File: config.mk
export PLATFORM = ihp-sg13g2
export DESIGN_NAME = data_mem_responder
export DESIGN_NICKNAME = d
export VERILOG_FILES = /design/src/rtl/mem_pkg.sv /design/src/rtl/word_ram.sv /design/src/rtl/data_mem_responder.sv
export SDC_FILE = /design/constraint.sdc
export NUM_CORES = 2
export LEC_CHECK = 0
export BUFFER_PORTS_ARGS = -buffer_cell sg13g2_buf_1
export CAP_MARGIN = 25
export CORE_AREA = 18 18 851 771
export CTS_BUF_LIST = sg13g2_buf_8
export DETAILED_ROUTE_END_ITERATION = 10
export DIE_AREA = 0 0 869 789
export PLACE_DENSITY = 0.41
export SETUP_SLACK_MARGIN = 0.15
export SLEW_MARGIN = 20
export SYNTH_ARGS = -nofsm -noshare
export SYNTH_HDL_FRONTEND = slang
export SYNTH_SLANG_ARGS = --single-unit
File: constraint.sdc
create_clock -name clock -period 46.9 [get_ports clock]
set_input_delay 4.69 -clock clock [delete_from_list [all_inputs] [get_ports clock]]
set_output_delay 4.69 -clock clock [all_outputs]
set_load 0.02 [all_outputs]
File: src/rtl/mem_pkg.sv
// Shared constants and state encoding for the data-memory responder.
// Address map, power-on memory contents and the FSM state type live here.
package mem_pkg;

    localparam logic [31:0] DATA_BASE   = 32'h1001_0000;
    localparam logic [31:0] INIT_WORD0  = 32'd100;
    localparam logic [31:0] INIT_WORD1  = 32'd200;
    localparam int          LATENCY_MAX = 15;

    typedef enum logic [1:0] {
        IDLE = 2'd0,
        WAIT = 2'd1,
        RESP = 2'd2
    } state_t;

    // Initial content of word i after clear.
    function automatic logic [31:0] init_word(input int i);
        if (i == 0)
            return INIT_WORD0;
        else if (i == 1)
            return INIT_WORD1;
        else
            return 32'd0;
    endfunction

endpackage

File: src/rtl/word_ram.sv
// DEPTH_WORDS x 32 word store: asynchronous read, synchronous write,
// and clear-driven reload of the power-on contents.
module word_ram
    import mem_pkg::*;
#(
    parameter int DEPTH_WORDS = 64,
    localparam int AW = $clog2(DEPTH_WORDS)
) (
    input  logic          clock,
    input  logic          clear,
    input  logic          we,
    input  logic [AW-1:0] addr,
    input  logic [31:0]   wdata,
    output logic [31:0]   rdata
);

    logic [31:0] mem [DEPTH_WORDS];

    always_ff @(posedge clock or posedge clear) begin
        if (clear) begin
            for (int i = 0; i < DEPTH_WORDS; i++)
                mem[i] <= init_word(i);
        end else if (we) begin
            mem[addr] <= wdata;
        end
    end

    assign rdata = mem[addr];

endmodule

File: src/rtl/data_mem_responder.sv
// Memory-side responder for lw/sw requests: accepts one request, waits a
// fixed number of edges, then commits the access and pulses a response.
module data_mem_responder
    import mem_pkg::*;
#(
    parameter logic [31:0] BASE_ADDR   = DATA_BASE,
    parameter int          DEPTH_WORDS = 64,
    parameter int          LATENCY     = 2
) (
    input  logic        clock,
    input  logic        clear,
    input  logic        req_valid,
    input  logic        req_write,
    input  logic [31:0] req_addr,
    input  logic [31:0] req_wdata,
    output logic        req_ready,
    output logic        resp_valid,
    output logic [31:0] resp_rdata,
    output logic        resp_error
);

    localparam int AW = $clog2(DEPTH_WORDS);

    if (LATENCY < 1 || LATENCY > LATENCY_MAX) begin : g_bad_latency
        $error("data_mem_responder: LATENCY must be in 1..15");
    end
    if (DEPTH_WORDS < 2 || (DEPTH_WORDS & (DEPTH_WORDS - 1)) != 0) begin : g_bad_depth
        $error("data_mem_responder: DEPTH_WORDS must be a power of two >= 2");
    end

    state_t        state;
    logic [3:0]    count;
    logic          cap_write;
    logic [31:0]   cap_addr;
    logic [31:0]   cap_wdata;

    logic [31:0]   offset;
    logic          bad;
    logic          commit;
    logic          ram_we;
    logic [AW-1:0] index;
    logic [31:0]   ram_rdata;

    // Handshake: a request transfers on a rising edge where req_valid and
    // req_ready are both 1; resp_valid is a one-cycle pulse with rdata/error.
    assign offset = cap_addr - BASE_ADDR;
    assign bad    = (cap_addr[1:0] != 2'b00) || (cap_addr < BASE_ADDR) ||
                    ((offset >> 2) >= 32'(DEPTH_WORDS));
    assign index  = offset[AW+1:2];
    assign commit = (state == WAIT) && (count == 4'd0);
    assign ram_we = commit && cap_write && !bad;

    word_ram #(
        .DEPTH_WORDS(DEPTH_WORDS)
    ) u_ram (
        .clock (clock),
        .clear (clear),
        .we    (ram_we),
        .addr  (index),
        .wdata (cap_wdata),
        .rdata (ram_rdata)
    );

    always_ff @(posedge clock or posedge clear) begin
        if (clear) begin
            state      <= IDLE;
            count      <= 4'd0;
            cap_write  <= 1'b0;
            cap_addr   <= 32'd0;
            cap_wdata  <= 32'd0;
            req_ready  <= 1'b1;
            resp_valid <= 1'b0;
            resp_rdata <= 32'd0;
            resp_error <= 1'b0;
        end else begin
            case (state)
                IDLE: begin
                    if (req_valid) begin
                        cap_write <= req_write;
                        cap_addr  <= req_addr;
                        cap_wdata <= req_wdata;
                        count     <= 4'(LATENCY - 1);
                        req_ready <= 1'b0;
                        state     <= WAIT;
                    end
                end
                WAIT: begin
                    if (count == 4'd0) begin
                        // Commit edge: the read uses contents before this edge.
                        resp_valid <= 1'b1;
                        resp_error <= bad;
                        resp_rdata <= (bad || cap_write) ? 32'd0 : ram_rdata;
                        state      <= RESP;
                    end else begin
                        count <= count - 4'd1;
                    end
                end
                RESP: begin
                    resp_valid <= 1'b0;
                    resp_rdata <= 32'd0;
                    resp_error <= 1'b0;
                    req_ready  <= 1'b1;
                    state      <= IDLE;
                end
                default: begin
                    resp_valid <= 1'b0;
                    resp_rdata <= 32'd0;
                    resp_error <= 1'b0;
                    req_ready  <= 1'b1;
                    state      <= IDLE;
                end
            endcase
        end
    end

endmodule

==> run summary <==
Hold WC Path Type: reg2reg
Synth Register Bits: 2154
nets: 8391
Hold WS: 0.284 ns
Synth area leader: dfrbpq_1
overall routing resource usage: 0.106
Routed WL per cell: 69.9 µm
Max IR drop VDD: 0.000565 V
Synth warnings: 1
first-pass detailed-route iteration total: 5
FMAX: 0.128 GHz
share of cells above drive strength 1: 0.0535
Overflow after GRT: 0
Setup Viol. Count Final: 0
Setup Skew: 0.0233 ns
cts repair resizes: 0
clock slew at reported path FFs: 0.03 ns
routed wl Metal4: 13.7 mm
Max Cap Viol: 0
failing checks: fanout limit
outcome: complete, but fails checks
total CTS buffers: 340
Boundary Pins: 103
worst-margin pin slew: 1.68 ns
Clock Sink Count: 2154
Root Buffer: buf_8
RSZ-0062 raised after global routing: false
length of routed wiring on Metal2: 279 mm
DRC: 0
Starting Density: 0.300
IO buf count: 102
Mean Syn Cell Area: 25.3 µm²
cell count after synthesis: 7378
Die X: 869 µm
final WL: 586 mm
core outline area: 623000 µm²
die area: 686000 µm²
tap cells: 0
total leakage power: 28000 nW
Synth Flop Type: dfrbpq_1
antenna violations before repair: 13
pins over their fanout limit: 5
Die Span Y: 789 µm
synthesized area: 187000 µm²
final period utilization: 0.167
antenna viol nets, final: 0
vias in the first global route: 70.5k
Clk Latency, worst-skew pair: 0.60 ns
largest net degree at the start of global routing: 17
kind of critical path: in2async
setup_tns: 0 ns
DP Wirelength: 436 mm
Bufs on Longest Clock Path: 4
Max-slew headroom: 0.330
Final min period: 7.83 ns
placed cell count: 7981
Crit. End Element: asynchronous set/reset pin
CP max FO: 8
Placer Congestion: 0.465
global-route wire length before repair: 773 mm
Required @ worst endpoint: 47.30 ns
CTS tree: done
Critical Path Start Type: primary input
setup bufs post-CTS: 0
post-synthesis sequential area ratio: 0.566
final hold vios: 0
fin. max-slew vios: 0
H-tree levels: 6
DR vias: 65.7k
DR WL Metal3: 292 mm
top cells by area, synth: dfrbpq_1 (57%), mux2_1 (24%), mux4_1 (2.5%), buf_16 (2.3%), a22oi_1 (2.2%)
Hold Buf Count CTS: 0
Synthesized Nets: 7446
Cell Rows: 198
starting DRC count in detailed routing: 3933
Worst Path Arrival: 8.24 ns
Yosys cell types: 36
Yosys top cell area share: 0.566
Post-Layout Cell Count: 8379
DR vias/cell: 7.84
Cell Pwr Density: 25.2 nW/µm²
synth-to-layout area growth: 3.40%
Design Power: 4.87 mW
FILL cells: 39.2k
## routing by layer
metal,up-vias,GRT usage,part of all wire
Metal1,30788,-,-
Metal2,33617,0.230,0.48
Metal3,1264,0.193,0.50
Metal4,29,0.00332,0.023
Metal5,-,0.0000730,0.00075
## metrics by stage
step                      utilization  area [µm²]  setup slack [ns]
final                           0.310      193000             39.07
after floorplan                     -      187000              6.00
after global placement          0.295      184000             38.41
after detailed placement        0.295      184000             38.42
after global routing            0.310      193000             38.90
after CTS                       0.310      193000             39.16
## final cells by class
class	count	area (µm²)	share of cell area
flip-flops and latches	2154	106000	0.547
multi-input cells	4308	67200	0.348
inverters	23	127	0.000658
repair buffers	1496	10900	0.0564
clock inverters	6	47.2	0.000245
diodes	3	16.3	0.0000846
clock buffers	389	9180	0.0476
## critical path, cell delays in order
cell and delay [ns]:
buf_1 0.05, inv_1 0.12, buf_1 0.31, buf_1 0.33, buf_1 0.31, buf_1 0.29
buf_1 0.25, buf_1 0.26, buf_1 0.29, buf_1 0.27, buf_1 0.27, buf_1 0.27
buf_1 0.26, buf_1 0.26
## cell usage in the layout (no fill, tap or decap), types with 10 or more instances in the layout
| cell type | n |
|---|---|
| and2_1 | 79 |
| nand3_1 | 57 |
| and4_1 | 39 |
| buf_8 | 390 |
| buf_1 | 1493 |
| o21ai_1 | 256 |
| and3_1 | 15 |
| nand2b_1 | 75 |
| a21o_1 | 47 |
| nand2_1 | 130 |
| nor3_1 | 10 |
| dfrbpq_1 | 2154 |
| nand4_1 | 26 |
| nor2_1 | 112 |
| nor2b_1 | 43 |
| mux4_1 | 122 |
| nor4_1 | 14 |
| a221oi_1 | 216 |
| nand3b_1 | 15 |
| inv_1 | 24 |
| a22oi_1 | 385 |
| a21oi_1 | 141 |
| nand2_2 | 30 |
| mux2_1 | 2465 |
## cell usage after synthesis, types with 10 or more instances
library cell and instances:
nor2_1 112, buf_1 317, buf_2 190, nand3b_1 15
nand2_1 130, and3_1 15, a21o_1 47, nor2b_1 43
mux2_1 2465, nand2b_1 75, and2_1 79, a21oi_1 141
nand2_2 30, nand3_1 57, a22oi_1 385, o21ai_1 256
inv_1 22, nor4_1 16, buf_4 157, nor3_1 10
dfrbpq_1 2154, mux4_1 122, buf_16 96, a221oi_1 216
buf_8 133, and4_1 39, nand4_1 26
## where the power goes
| part | switching [mW] | internal, mW |
|---|---|---|
| Combinational | 0.827 | 0.327 |
| Sequential | 0.0297 | 2.52 |
| Clock | 0.523 | 0.610 |
| Total | 1.38 | 3.46 |
## cells by family after synthesis
group,count (synthesis),share of synthesized area
simple gates,676,0.0335
buf+inv,916,0.0746
compound gates,1045,0.0617
flops,2154,0.566
mux,2587,0.265
## final timing paths
kind / depth (start not counted) / to / start / slack [ns]
max: 14 / u_ram.mem[1921] / clear / 39.07
min: 2 / resp_error / resp_error / 0.28
max reg2reg: 10 / u_ram.mem[1415] / cap_addr[3] / 41.78
min reg2reg: 2 / resp_error / resp_error / 0.28
max in group clock: 1 / resp_rdata[29] / resp_rdata[29] / 41.13
min in group asynchronous: 2 / resp_rdata[26] / clear / 4.39
## registers in the layout, summed over array words and instances, names as in the netlist
signal / flops
count: 4
state: 2
cap_write: 1
resp_error: 1
cap_wdata: 32
resp_rdata: 32
cap_addr: 32
u_ram.mem: 2048
req_ready: 1
resp_valid: 1
Power figures use the tool's default switching activity.
